===== src/rtl/conv_arbiter.sv =====
// Round-robin arbiter sharing one float<->Q2.20 converter pair behind a 2-stage valid/ready pipeline.
// Optional CONV_STATS_EN builds delivered/saturated conversion counters; otherwise the stat outputs are tied to 0.
module conv_arbiter #(
  parameter int N_REQ = 4,
  parameter int ID_W  = 2
) (
  input  logic                 clk,
  input  logic                 rst_n,
  input  logic [N_REQ-1:0]     req_valid,
  output logic [N_REQ-1:0]     req_ready,
  input  logic [N_REQ-1:0]     req_dir,
  input  logic [32*N_REQ-1:0]  req_data,
  output logic                 resp_valid,
  input  logic                 resp_ready,
  output logic [ID_W-1:0]      resp_id,
  output logic                 resp_dir,
  output logic [31:0]          resp_data,
  output logic [15:0]          stat_count,
  output logic [15:0]          stat_sat
);

  localparam logic [ID_W:0]   NREQ_W = (ID_W+1)'(N_REQ);
  localparam logic [ID_W-1:0] LAST_ID = ID_W'(N_REQ - 1);

  // IEEE-754 single -> Q2.20, truncating toward zero; |x| >= 2 (exponent bit 7 set) saturates.
  function automatic logic [21:0] fl_f(input logic [31:0] f);
    logic [7:0]  e;
    logic [21:0] mag;
    e   = f[30:23];
    mag = 22'({(e != 8'd0), f[22:0]} >> (8'd130 - e));
    if (f[30]) return 22'h200000;
    return f[31] ? (~mag + 22'd1) : mag;
  endfunction

  // Q2.20 -> IEEE-754 single; every Q2.20 value is exactly representable.
  function automatic logic [31:0] f_fl(input logic [21:0] x);
    logic [21:0] mag;
    logic [4:0]  p;
    logic [22:0] norm;
    mag = x[21] ? (~x + 22'd1) : x;
    p   = 5'd0;
    for (int b = 0; b < 22; b++) begin
      if (mag[b]) p = 5'(b);
    end
    norm = {1'b0, mag} << (5'd23 - p);
    if (mag == 22'd0) return 32'd0;
    return {x[21], 8'd107 + {3'b000, p}, norm};
  endfunction

  logic [ID_W-1:0] ptr_q, ptr_d;
  logic [ID_W-1:0] grant_id;
  logic            grant_found;
  logic            grant_hs;
  logic            s1_accept;
  logic            s2_load;

  logic            s1_valid_q, s1_valid_d;
  logic            s1_dir_q, s1_dir_d;
  logic [31:0]     s1_data_q, s1_data_d;
  logic [ID_W-1:0] s1_id_q, s1_id_d;

  logic            resp_valid_q, resp_valid_d;
  logic            resp_dir_q, resp_dir_d;
  logic [31:0]     resp_data_q, resp_data_d;
  logic [ID_W-1:0] resp_id_q, resp_id_d;

  logic [21:0]     fx_res;
  logic [31:0]     fl_res;
  logic [31:0]     conv_res;

  assign s2_load   = !resp_valid_q || resp_ready;
  assign s1_accept = !s1_valid_q || s2_load;
  assign grant_hs  = grant_found && s1_accept;

  // Scan from highest offset down so the last hit is the one closest to ptr.
  always_comb begin
    logic [ID_W:0] idx;
    idx         = '0;
    grant_found = 1'b0;
    grant_id    = ptr_q;
    for (int k = N_REQ - 1; k >= 0; k--) begin
      idx = {1'b0, ptr_q} + (ID_W+1)'(k);
      if (idx >= NREQ_W) idx = idx - NREQ_W;
      if (req_valid[idx[ID_W-1:0]]) begin
        grant_found = 1'b1;
        grant_id    = idx[ID_W-1:0];
      end
    end
  end

  for (genvar gi = 0; gi < N_REQ; gi++) begin : g_ready
    assign req_ready[gi] = grant_hs && (grant_id == ID_W'(gi));
  end

  always_comb begin
    ptr_d = ptr_q;
    if (grant_hs) ptr_d = (grant_id == LAST_ID) ? '0 : grant_id + 1'b1;
  end

  assign fx_res   = fl_f(s1_data_q);
  assign fl_res   = f_fl(s1_data_q[21:0]);
  assign conv_res = s1_dir_q ? fl_res : {10'd0, fx_res};

  always_comb begin
    s1_valid_d = s1_valid_q;
    s1_dir_d   = s1_dir_q;
    s1_data_d  = s1_data_q;
    s1_id_d    = s1_id_q;
    if (s1_accept) begin
      s1_valid_d = grant_hs;
      if (grant_hs) begin
        s1_dir_d  = req_dir[grant_id];
        s1_data_d = req_data[32*int'(grant_id) +: 32];
        s1_id_d   = grant_id;
      end
    end
  end

  always_comb begin
    resp_valid_d = resp_valid_q;
    resp_dir_d   = resp_dir_q;
    resp_data_d  = resp_data_q;
    resp_id_d    = resp_id_q;
    if (s2_load) begin
      resp_valid_d = s1_valid_q;
      if (s1_valid_q) begin
        resp_dir_d  = s1_dir_q;
        resp_data_d = conv_res;
        resp_id_d   = s1_id_q;
      end
    end
  end

  always_ff @(posedge clk or negedge rst_n) begin
    if (!rst_n) begin
      ptr_q        <= '0;
      s1_valid_q   <= 1'b0;
      s1_dir_q     <= 1'b0;
      s1_data_q    <= '0;
      s1_id_q      <= '0;
      resp_valid_q <= 1'b0;
      resp_dir_q   <= 1'b0;
      resp_data_q  <= '0;
      resp_id_q    <= '0;
    end else begin
      ptr_q        <= ptr_d;
      s1_valid_q   <= s1_valid_d;
      s1_dir_q     <= s1_dir_d;
      s1_data_q    <= s1_data_d;
      s1_id_q      <= s1_id_d;
      resp_valid_q <= resp_valid_d;
      resp_dir_q   <= resp_dir_d;
      resp_data_q  <= resp_data_d;
      resp_id_q    <= resp_id_d;
    end
  end

  assign resp_valid = resp_valid_q;
  assign resp_dir   = resp_dir_q;
  assign resp_data  = resp_data_q;
  assign resp_id    = resp_id_q;

`ifdef CONV_STATS_EN
  logic        sat_q, sat_d;
  logic [15:0] cnt_q, cnt_d;
  logic [15:0] satcnt_q, satcnt_d;
  logic        resp_hs;

  assign resp_hs = resp_valid_q && resp_ready;

  always_comb begin
    sat_d    = sat_q;
    cnt_d    = cnt_q;
    satcnt_d = satcnt_q;
    if (s2_load && s1_valid_q) sat_d = !s1_dir_q && s1_data_q[30];
    if (resp_hs && cnt_q != 16'hFFFF) cnt_d = cnt_q + 16'd1;
    if (resp_hs && sat_q && satcnt_q != 16'hFFFF) satcnt_d = satcnt_q + 16'd1;
  end

  always_ff @(posedge clk or negedge rst_n) begin
    if (!rst_n) begin
      sat_q    <= 1'b0;
      cnt_q    <= '0;
      satcnt_q <= '0;
    end else begin
      sat_q    <= sat_d;
      cnt_q    <= cnt_d;
      satcnt_q <= satcnt_d;
    end
  end

  assign stat_count = cnt_q;
  assign stat_sat   = satcnt_q;
`else
  assign stat_count = 16'd0;
  assign stat_sat   = 16'd0;
`endif

endmodule


===== config.mk =====
export PLATFORM = asap7
export DESIGN_NAME = conv_arbiter
export DESIGN_NICKNAME = d
export VERILOG_FILES = /design/src/rtl/conv_arbiter.sv
export SDC_FILE = /design/constraint.sdc
export NUM_CORES = 1
export LEC_CHECK = 0
export BUFFER_PORTS_ARGS = -buffer_cell BUFx2_ASAP7_75t_R
export CAP_MARGIN = 20
export CORE_MARGIN = 2
export CORE_UTILIZATION = 50
export CORNER = BC
export CTS_CLUSTER_DIAMETER = 40
export DETAILED_ROUTE_END_ITERATION = 7
export PLACE_DENSITY = 0.76
export SETUP_SLACK_MARGIN = 5.0
export SLEW_MARGIN = 40
export SYNTH_ARGS = -nofsm -noshare
export SYNTH_HDL_FRONTEND = slang
export SYNTH_SLANG_ARGS = --single-unit

===== constraint.sdc =====
# times in ps, capacitances in fF
create_clock -name clk -period 840 [get_ports clk]
set_input_delay 126 -clock clk [delete_from_list [all_inputs] [get_ports clk]]
set_output_delay 126 -clock clk [all_outputs]
set_load 2 [all_outputs]

# Word level (Yosys, flattened, before mapping)
# Index checks and enable logic that the tools add are counted.
[op_classes] add_sub_neg=13 n_mul=0 div=0 order_cmp=9 eq_ne=3 n_shift=3 n_mux=53 bitwise=2 n_reduce_logical=14
[op_table] op="128-bit by 8-bit variable part select with 32-bit output" n=1
[op_table] op="5-bit two-way mux" n=20
[op_table] op="32-bit two-way mux" n=3
[op_table] op="22-bit two-way mux" n=4
[op_table] op="22-bit by 1-bit adder with 22-bit output (second input constant)" n=2
[op_table] op="22-bit inverter" n=2
[op_table] op="24-bit by 8-bit >> shifter with 22-bit output" n=1
[op_table] op="22-bit by 5-bit << shifter with 23-bit output" n=1
[op_table] op="22-bit zero test" n=1
[op_table] op="2-bit two-way mux" n=9
[op_table] op="2-bit by 3-bit less-than comparator with 1-bit output (second input constant)" n=5
[op_table] op="1-bit two-way mux" n=12
[op_table] op="1-bit binary-select mux with 2-bit select" n=5
[op_table] op="3-bit greater-or-equal comparator (second input constant)" n=3
[op_table] op="7-bit by 5-bit adder with 8-bit output (first input constant)" n=1
[op_table] op="8-bit nonzero test" n=1
[op_table] op="2-bit by 1-bit subtractor with 2-bit output (second input constant)" n=4
[op_table] op="8-bit subtractor (first input constant)" n=1
[op_table] op="2-bit by 2-bit adder with 3-bit output (second input constant)" n=2
[op_table] op="1-bit logical AND" n=5
[op_table] op="5-bit subtractor (first input constant)" n=1
[op_table] op="2-bit equality test (second input constant)" n=2
[op_table] op="2-bit AND reduction" n=2
[op_table] op="2-bit by 1-bit adder with 3-bit output (second input constant)" n=1
[op_table] op="6 further kinds" n=8
[word_totals] ff_bits=74 latchBits=0 ram_bits=0 rom_bits=0 input_bits=139 output_inout_bits=72 wordCells=106 n_memories=0

# Depth between registers and ports, before layout
# Gate-level depths: netlist (run 1).
[logic_depth] word_depth=28 depth_mapped=16 ltp_nobuf=12

# Least setup slack after synthesis (run 1)
# Ideal clock, no wire load.
[synth_path] path_kind="input to output" startpoint="input resp_ready" endpoint="output req_ready[2]" t_arrival_ps=276.3 required_ps=714.0 setup_slack_ps=437.7 stages=7 path_buffers=4 path_cell_list="OR2x2 BUFx2 OA21x2 BUFx2 BUFx2 BUFx2 AND3x1"
[synth_between] elab_chain_cells=4
[synth_lines] item="start, declared" line_no="14" source="input logic resp_ready,"
[synth_lines] item="1-bit logical OR" line_no="71" source="assign s2_load = !resp_valid_q || resp_ready;"
[synth_lines] item="1-bit logical OR" line_no="72" source="assign s1_accept = !s1_valid_q || s2_load;"
[synth_lines] item="1-bit logical AND" line_no="73" source="assign grant_hs = grant_found && s1_accept;"
[synth_lines] item="1-bit logical AND" line_no="92" source="assign req_ready[gi] = grant_hs && (grant_id == ID_W'(gi));"
[synth_lines] item="end, declared" line_no="10" source="output logic [N_REQ-1:0] req_ready,"
# No other way between the ends.

# Worst setup path after layout (run 1)
[layout_path] startpoint="register s1_data_q[1]" endpoint="register resp_data_q[12], in the netlist resp_data[12]"
[layout_between] elab_chain_cells=28 elab_cells_between_ends=35 cone_classes="add/sub (3); shift (2); mux (27); bitwise (2); reduce/logical (1)"
[layout_lines] item="start, declared" line_no="59" source="logic [31:0] s1_data_q, s1_data_d;"
[layout_lines] item="start signal, assigned" line_no="149" source="s1_data_q <= s1_data_d;"
[layout_lines] item="22-bit inverter" line_no="40" source="mag = x[21] ? (~x + 22'd1) : x;"
[layout_lines] item="22-bit by 1-bit adder with 22-bit output" line_no="40"
[layout_lines] item="22-bit two-way mux" line_no="40"
[layout_lines] item="1-bit two-way mux" line_no="43" source="if (mag[b]) p = 5'(b);"
[layout_lines] item="5-bit two-way mux (20 in series)" line_no="43"
[layout_lines] item="5-bit subtractor" line_no="45" source="norm = {1'b0, mag} << (5'd23 - p);"
[layout_lines] item="22-bit by 5-bit << shifter with 23-bit output" line_no="45"
[layout_lines] item="32-bit two-way mux" line_no="47" source="return {x[21], 8'd107 + {3'b000, p}, norm};"
[layout_lines] item="32-bit two-way mux *" line_no="102" source="assign conv_res = s1_dir_q ? fl_res : {10'd0, fx_res};"
[layout_lines] item="end signal, assigned" line_no="153" source="resp_data_q <= resp_data_d;"
[layout_lines] item="end, declared" line_no="64" source="logic [31:0] resp_data_q, resp_data_d;"
# Mark *: on every way between the ends. The rest lies on a longest branch, timed or not.
# A chain may end at the register's enable or synchronous reset.

==> results.toml, run 1 <==
[clocking]
clock_path_buffers = 2
cts_hold_buf = 0
clock-sinks = 73
postCtsSetupRepairBufs = 0
cts_root_buffer = "BUFx4"
clock_latency_ps = 51
path_clk_slew_ps = 20
cts_buffers = 9
cts_tree = "done"
ctsResizeCount = 0
htreeDepth = 3

[routing]
drt_iter0_markers = 505
finalWirelength_um = 4160
via_per_inst = 8.27
via_count = 13000
avgRoutedWirePerCell_um = 2.65
firstDrtPassIters = 6
drc_errors = 0
detail-route-antenna-nets = 0

[critical_path]
cp_slowest_cell = "DFFASRHQNx1"
path_cells = "AND4x1 -> AND4x1 -> AO21x1 -> XOR2x2 -> OR2x2 -> AO21x1 -> NAND2x1 -> NOR2x1 -> AND3x1 -> OR2x2 -> OR4x1 -> AO222x2"
cp-start-kind = "register"
end_kind = "register"
crit_arrival_ps = 572
critPathKind = "reg -> reg"
cp_slowest_stage_delay_ps = 76
required_ps = 886
worstPathMaxFanout = 25

[finish]
area_delta_synth_final_pct = 9.38
n_antenna_cell = 0
fillers = 1611
nets = 1580
utilization_pct = 55.7
drive_gt1_share_pct = 39.8

[placement]
gp_congestion = 0.623
place_hpwl_um = 3370
io_buffers = 178

[yosys]
synth_comb_area_leader = "compound AO/OA/AOI/OAI gates"
synth_top_area_share_pct = 18.5
seq_area_frac_synth_pct = 18.5
synth_xor_area_share_pct = 5.28
synth.avg_cell_area_um2 = 0.117
synthAdderAreaFrac_pct = 0
ys_types = 51
synthArstFlopShare_pct = 100
synthTopCellsByArea = "DFFASRHQNx1 (19%), AND2x2 (7.5%), AO21x1 (7.4%), BUFx2 (5.8%), OA21x2 (4.4%)"
ys.flop_type = "DFFASRHQNx1"
synth_simple_gate_area_share_pct = 29.2
synth_warnings = 1
synth_area_um2 = 149
synth.most_common_cell = "AND2x2"
ys_top_cells_by_count = "AND2x2 (128), AO21x1 (127), BUFx2 (119)"
synthesis.instances = 1277
yosys_register_bits = 73
synth_compound_area_share_pct = 37.1
yosys.area.top_type = "DFFASRHQNx1"

[timing]
setup_tns_ps = 0
finalHoldViolCount = 0
final.period_utilization_pct = 62.7
tightest_slew_ps = 141
rsz0062_at_grt = "no"
slew_violations = 0
finClkSkew_ps = 3.18
relSlewSlack_pct = 55.8
fmax_mhz = 1900
setup_violations = 0
fin_crit_ps = 526

[floorplan]
start_util_pct = 50.9
die_y_um = 21.3
dieArea_um2 = 453
die_w_um = 21.3
core_um2 = 293
fp-row-count = 63
io_pins = 211

[min_path]
worstHoldPathType = "reg -> reg"

[run]
cap_violations = 0

[global_route]
grt_usage_pct = 10.6
grt_pass1_wl_um = 6230
grt_max_degree = 53
grt-ovfl-total = 0
grt_pass1_vias = 11100

[outcome]
outcome = "finished clean"
layout by cell type, fill, tap and decap left out, types with 7 or more instances in the layout:
cell         instances
AND2x2             128
AND3x1              66
AND4x1              17
AO211x2             13
AO21x1             127
AO221x1             39
AO22x1              15
AO31x2               7
AO32x1              21
AOI211x1            18
AOI21x1             17
AOI22x1             16
BUFx2              178
BUFx4                9
DFFASRHQNx1         73
INVx1               89
NAND2x1             63
NOR2x1              56
NOR3x1              14
OA211x2             54
OA21x2              64
OAI21x1             33
OAI22x1              8
OR2x2               33
OR3x1               45
OR4x1               18
OR5x1               17
TIEHIx1             73
TIELOx1             32
XNOR2x2             34
XOR2x2              13
flip-flops by register name, indices dropped and copies added (netlist names):
register	count
ptr_q	2
resp_data	31
resp_dir	1
resp_id	2
resp_valid	1
s1_data_q	32
s1_dir_q	1
s1_id_q	2
s1_valid_q	1
stage by stage:
step / setup WS, ps / area, µm² / std cells / hold WS [ps]
2_1_floorplan: 438 / 154 / 1380 / 36.9
3_3_place_gp: 319 / 160 / 1549 / 38.1
3_5_place_dp: 329 / 161 / 1555 / 38.3
4_1_cts: 326 / 163 / 1570 / 38.4
5_1_grt: 304 / 163 / 1571 / 39.5
6_report: 314 / 163 / 1571 / 38.1
kinds of logic (layout without fill, tap and decap cells):
| kind of cell | after synthesis | count (layout) |
|---|---|---|
| AOI/OAI and AO/OA | 455 | 455 |
| xor gates and xnor gates | 49 | 49 |
| buffers and inverters | 230 | 295 |
| DFF | 73 | 73 |
| other | 2 | 105 |
| and+or+nand+nor | 468 | 468 |
critical path, delay by kind of cell (launching register included):
| family | cells | cell delay, ps |
|---|---|---|
| and+or+nand+nor | 8 | 322 |
| AOI/OAI and AO/OA | 3 | 77 |
| DFF | 1 | 76 |
| xor gates and xnor gates | 1 | 33 |
metal layers:
metal / vias up / wire length, µm / global-route usage [%]
M6: 0 / 2 / 0
M1: 4832 / - / -
M2: 6790 / 1390 / 23.8
M7: - / 0 / 0
M5: 4 / 117 / 2.10
M4: 142 / 742 / 5.88
M3: 1218 / 1900 / 20.0
final cells by class:
cell class              count  area, µm²  area share, %
multi-input cells         972        107           65.4
tie cells                 105       4.59           2.81
inverters                  90       3.95           2.42
flip-flops and latches     73       27.7           16.9
clock inverters             4      0.598          0.366
repair buffers            190       14.6           8.95
well taps                 126       3.67           2.25
clock buffers              11       1.39          0.848
worst paths after layout:
check	start	to	slack (ps)	cells past startpoint
worst max-delay path	s1_data_q[1]$_DFFE_PN0P_	resp_data[12]$_DFFE_PN0P_	314	12
worst min-delay path	resp_data[31]$_DFFE_PN0P_	resp_data[31]$_DFFE_PN0P_	38	1
worst max register to register	s1_data_q[1]$_DFFE_PN0P_	resp_data[12]$_DFFE_PN0P_	314	12
worst min register to register	resp_data[31]$_DFFE_PN0P_	resp_data[31]$_DFFE_PN0P_	38	1
max in group asynchronous	rst_n	s1_data_q[23]$_DFFE_PN0P_	656	2
min in group asynchronous	rst_n	resp_data[26]$_DFFE_PN0P_	87	1
Power of run 1 is not shown: default switching activity piles up to over one toggle a cycle in this logic, so the estimate is an artifact.
==> run 2, diff against run 1 <==
Settings changed: ABC_AREA from default to 1, PLACE_DENSITY 0.76 to 0.79.
Clock period 840 ps to 435 ps, I/O delays scaled along.
==> results.toml, run 2 <==
[global_route]
grt_pass1_vias = 10600
grt_max_degree = 46
grt-ovfl-total = 0
grt_pass1_wl_um = 5680
grt_usage_pct = 10.2

[finish]
seq_area_um2 = 27.7
final_common_cell = "BUFx2"
drive_gt1_share_pct = 34.0
layoutNonFillerInstCount = 1651
largest_reg_flops = 32
final_cell_mix = "BUFx2 (179), AO21x1 (149), INVx1 (139)"
multi_input_area_um2 = 95.8
area_delta_synth_final_pct = 20.8
fillers = 1419
largest_register = "s1_data_q"
utilization_pct = 62.0
nets = 1665
n_antenna_cell = 0

[routing]
drt_iter0_markers = 333
detail-route-antenna-nets = 0
firstDrtPassIters = 5
via_count = 12300
via_per_inst = 7.42
avgRoutedWirePerCell_um = 2.35
drc_errors = 0
finalWirelength_um = 3890

[timing]
tightest_slew_ps = 141
rsz0062_at_grt = "yes"
final.period_utilization_pct = 99.2
finClkSkew_ps = 4.01
setup_ws_ps = 3.27
slew_violations = 0
relSlewSlack_pct = 56.0
fin_crit_ps = 432
fmax_mhz = 2320
setup_violations = 0
setup_tns_ps = 0
finalHoldViolCount = 0

[floorplan]
start_util_pct = 51.4
die_w_um = 20.6
fp-row-count = 60
io_pins = 211
dieArea_um2 = 422
die_y_um = 20.6
core_um2 = 267

[placement]
dpl.cell_count = 1572
io_buffers = 178
gp_congestion = 0.616
place_hpwl_um = 3110
dp_slack_ps = -6.87

[critical_path]
worstPathMaxFanout = 12
critPathBufInv = 5
required_ps = 471
crit_arrival_ps = 467
cp_slowest_cell = "DFFASRHQNx1"
cp-start-kind = "register"
critPathKind = "reg -> reg"
cp_slowest_stage_delay_ps = 52
end_kind = "register"
crit_family = "simple AND/OR/NAND/NOR gates"
path_cells = "NAND2x2 -> BUFx6f -> NOR3x2 -> NAND3x2 -> NOR3x1 -> NOR2x1 -> XOR2x2 -> OAI21x1 -> BUFx6f -> NOR3x2 -> NAND2x1 -> OAI21x1 -> XOR2x2 -> AOI21x1 -> BUFx6f -> BUFx12f -> NAND2x2 -> AOI21x1 -> INVx1 -> NAND2x1 -> NAND2x1 -> AOI21x1 -> OAI21x1 -> NAND3x1"

[yosys]
yosys.area.top_type = "DFFASRHQNx1"
synth.most_common_cell = "AO21x1"
synth_top_area_share_pct = 20.2
synthArstFlopShare_pct = 100
ys.flop_type = "DFFASRHQNx1"
synth.avg_cell_area_um2 = 0.112
yosys_register_bits = 73
synth_area_um2 = 137
synth_warnings = 1
ys_types = 40
synthesis.instances = 1221
synthTopCellsByArea = "DFFASRHQNx1 (20%), AO21x1 (9.5%), OAI21x1 (8.7%), NAND2x1 (8.0%), AOI21x1 (7.6%)"
seq_area_frac_synth_pct = 20.2
ys_top_cells_by_count = "AO21x1 (149), INVx1 (141), NAND2x1 (125)"

[clocking]
clock_path_buffers = 2
clock_latency_ps = 49
path_clk_slew_ps = 19
cts_hold_buf = 0
clock-sinks = 73
htreeDepth = 3
cts_tree = "done"
cts_root_buffer = "BUFx4"
cts_buffers = 9

[min_path]
worstHoldPathType = "in -> reg"

[outcome]
outcome = "finished clean"

[run]
cap_violations = 0
## run 2: changes by cell type in the layout (fill, tap and decap cells not counted), sizes merged, moves of 42 or more
cell / previous run / this run
BUF: 201 / 306
AND2: 129 / 51
AOI21: 17 / 89
NAND2: 63 / 132
OAI21: 33 / 102
INV: 93 / 152
NOR2: 56 / 113
OA211: 54 / 7
OR3: 45 / 3
## run 2: cell type report
cell class / instances / area share, %
Clock buffer: 13 / 0.987
Inverter: 148 / 4.05
Timing Repair inverter: 1 / 0.0264
Sequential cell: 73 / 16.7
Multi-Input combinational cell: 895 / 57.9
Tap cell: 120 / 2.11
Clock inverter: 3 / 0.150
Tie cell: 105 / 2.78
Timing Repair Buffer: 293 / 15.3
## run 2: path summary, 6_finish.rpt
path                                                  end  cells past startpoint                 startpoint  slack (ps)
worst max-delay path            resp_data[19]$_DFFE_PN0P_                     24   s1_data_q[1]$_DFFE_PN0P_           3
worst min-delay path               resp_valid$_DFFE_PN0P_                      2                 resp_ready          21
worst max register to register  resp_data[19]$_DFFE_PN0P_                     24   s1_data_q[1]$_DFFE_PN0P_           3
worst min register to register  resp_data[24]$_DFFE_PN0P_                      1  resp_data[24]$_DFFE_PN0P_          40
max in group asynchronous       s1_data_q[15]$_DFFE_PN0P_                      2                      rst_n         327
min in group asynchronous        resp_data[0]$_DFFE_PN0P_                      1                      rst_n          28
## run 2: what timing repair did
| item | CTS | global route |
|---|---|---|
| setup buffers | 18 | 37 |
| pin swaps | 17 | 60 |
| endpoints found under the setup margin | 19 | 21 |
| resized for setup | 7 | 35 |
| gates cloned | 1 | 7 |
## run 2: logic make-up after synthesis
group	Yosys count	share of synthesized area [%]
xor gates and xnor gates	36	4.21
and+or+nand+nor	384	27.6
AOI/OAI and AO/OA	475	37.4
buffers and inverters	251	10.6
other	2	0.0638
DFF	73	20.2
## run 2: metal layers
metal	vias up	track usage, %	wire [µm]
M1	4593	-	-
M6	2	0.0283	1
M3	1084	19.9	1840
M4	105	6.40	710
M5	2	1.66	70
M2	6472	22.0	1260
M7	-	0.106	4
## run 2: metrics by stage
step / hold slack (ps) / cell area [µm²]
4_1_cts: 20.5 / 160
3_5_place_dp: 39.8 / 155
6_report: 21.4 / 165
5_1_grt: 18.9 / 165
3_3_place_gp: 39.5 / 155
2_1_floorplan: 37.9 / 142
## run 2: worst register-to-register path: stages, from the launching register on
cell and delay [ps]:
DFFASRHQNx1 52, NAND2x2 19, BUFx6f 17, NOR3x2 11, NAND3x2 17, NOR3x1 18
NOR2x1 16, XOR2x2 29, OAI21x1 13, BUFx6f 17, NOR3x2 13, NAND2x1 9
OAI21x1 11, XOR2x2 29, AOI21x1 19, BUFx6f 18, BUFx12f 15, NAND2x2 16
AOI21x1 9, INVx1 8, NAND2x1 15, NAND2x1 12, AOI21x1 12, OAI21x1 14
NAND3x1 11
Power of run 2 is left out for the same reason.
==> run 3, diff against run 2 <==
Settings changed: ABC_AREA 1 to 0.
==> results.toml, run 3 (synthesized netlist as in run 1, its figures left out) <==
[critical_path]
worstPathMaxFanout = 15
r2r_start = "s1_data_q[25]$_DFFE_PN0P_"
ff2ff_path_depth = 14
cp_slowest_cell = "DFFASRHQNx1"
cp-start-kind = "register"
ff2ff_setup_slack_ps = 12
cp_slowest_stage_delay_ps = 53
required_ps = 479
critPathKind = "reg -> reg"
crit_path_frequent_cell = "BUFx3"
crit_arrival_ps = 468
path_cells = "BUFx3 -> OA21x2 -> OR2x2 -> BUFx3 -> NOR3x1 -> OA211x2 -> OA33x2 -> OR5x1 -> AO21x2 -> AOI211x1 -> AO21x1 -> XNOR2x2 -> AO222x2 -> AO221x1"
end_kind = "register"
reg2reg_to = "resp_data[11]$_DFFE_PN0P_"

[finish]
largest_reg_flops = 32
n_antenna_cell = 0
nets = 1620
final_common_cell = "BUFx2"
final_cell_mix = "BUFx2 (178), AND2x2 (128), AO21x1 (127)"
drive_gt1_share_pct = 41.5
largest_register = "s1_data_q"
area_delta_synth_final_pct = 11.5

[floorplan]
die_w_um = 21.3
io_pins = 211
die_y_um = 21.3
start_util_pct = 50.9
fp-row-count = 63
dieArea_um2 = 453
core_um2 = 293

[clocking]
clock_latency_ps = 50
htreeDepth = 3
cts_buffers = 9
clock_path_buffers = 2
clock-sinks = 73
cts_root_buffer = "BUFx4"
path_clk_slew_ps = 22
cts_hold_buf = 0
cts_tree = "done"

[min_path]
worstHoldPathType = "in -> async"

[timing]
final.period_utilization_pct = 97.3
tightest_slew_ps = 128
finalHoldViolCount = 0
setup_violations = 0
fin_crit_ps = 423
finClkSkew_ps = 4.30
rsz0062_at_grt = "no"
fmax_mhz = 2360
setup_tns_ps = 0
relSlewSlack_pct = 59.9
setup_ws_ps = 11.5
slew_violations = 0

[placement]
place_hpwl_um = 3510
gp_congestion = 0.647
dp_slack_ps = 9.53
io_buffers = 178

[routing]
topRoutingLayerUsed = "M7"
via_per_inst = 8.30
drc_errors = 0
firstDrtPassIters = 4
wl_m4_um = 784
m2Wirelength_um = 1370
via_count = 13400
drt_iter0_markers = 473
wl_m3_um = 1990
detail-route-antenna-nets = 0
avgRoutedWirePerCell_um = 2.65
finalWirelength_um = 4270

[global_route]
grt_pass1_wl_um = 6430
grt_usage_pct = 10.9
grt_pass1_vias = 11700
grt_max_degree = 51
grt-ovfl-total = 0

[run]
cap_violations = 0

[outcome]
outcome = "finished clean"
run 3: cell count changes in the layout (fill, tap and decap cells not counted), moves of 42 or more:
cell and change:
AND2x2 +77, AOI21x1 -72, OAI21x1 -69, NOR2x1 -51, INVx1 -50, NAND2x1 -50
OA211x2 +47, OR3x1 +42
run 3: how the worst max path moves through the flow:
stage	startpoint	to	cells after the start
after global routing	s1_data_q[23]$_DFFE_PN0P_	resp_data[11]$_DFFE_PN0P_	12
after detailed placement	s1_data_q[23]$_DFFE_PN0P_	resp_data[11]$_DFFE_PN0P_	12
after global placement	s1_data_q[23]$_DFFE_PN0P_	resp_data[19]$_DFFE_PN0P_	12
final	s1_data_q[25]$_DFFE_PN0P_	resp_data[11]$_DFFE_PN0P_	14
after CTS	s1_data_q[23]$_DFFE_PN0P_	resp_data[11]$_DFFE_PN0P_	12
after floorplan	s1_data_q[26]$_DFFE_PN0P_	resp_data[17]$_DFFE_PN0P_	14
run 3: repair_timing:
action                                 4_1_cts  5_1_grt
pin swaps                                    0        0
setup endpoints to repair                    1        8
cloned                                       0        0
resized for setup                            1        0
endpoints found under the hold margin        0        0
setup buffers                                0        4
run 3: critical path: cells and delay by family (launching register included):
kind                   cells  cell delay, ps
AO/OA/AOI/OAI              8             203
XOR/XNOR                   1              25
buffers and inverters      2              45
flip-flops                 1              53
AND/OR/NAND/NOR            3              86
run 3: cell type report:
class,count,area [µm²]
Tie cell,105,4.59
Timing Repair Buffer,230,18.1
Multi-Input combinational cell,972,107
Tap cell,126,3.67
Clock buffer,9,0.919
Fill cell,1625,127
Sequential cell,73,27.7
Inverter,90,3.95
Clock inverter,6,0.729
run 3: per-layer routing:
layer  vias up  GRT usage, %
M7           -         0.124
M6           2             0
M5           9          1.77
M4         152          6.32
M3        1310          21.5
M2        6981          23.4
M1        4911             -
run 3: per-stage QoR:
stage	cells	area (µm²)	hold WS (ps)	utilization (%)
floorplan	1380	154	36.9	-
CTS	1606	166	26.0	56.6
global placement	1591	164	38.1	56.0
finish	1611	166	18.4	56.8
detailed placement	1591	164	38.6	56.0
global route	1611	166	15.3	56.8
Power of run 3 is left out for the same reason.
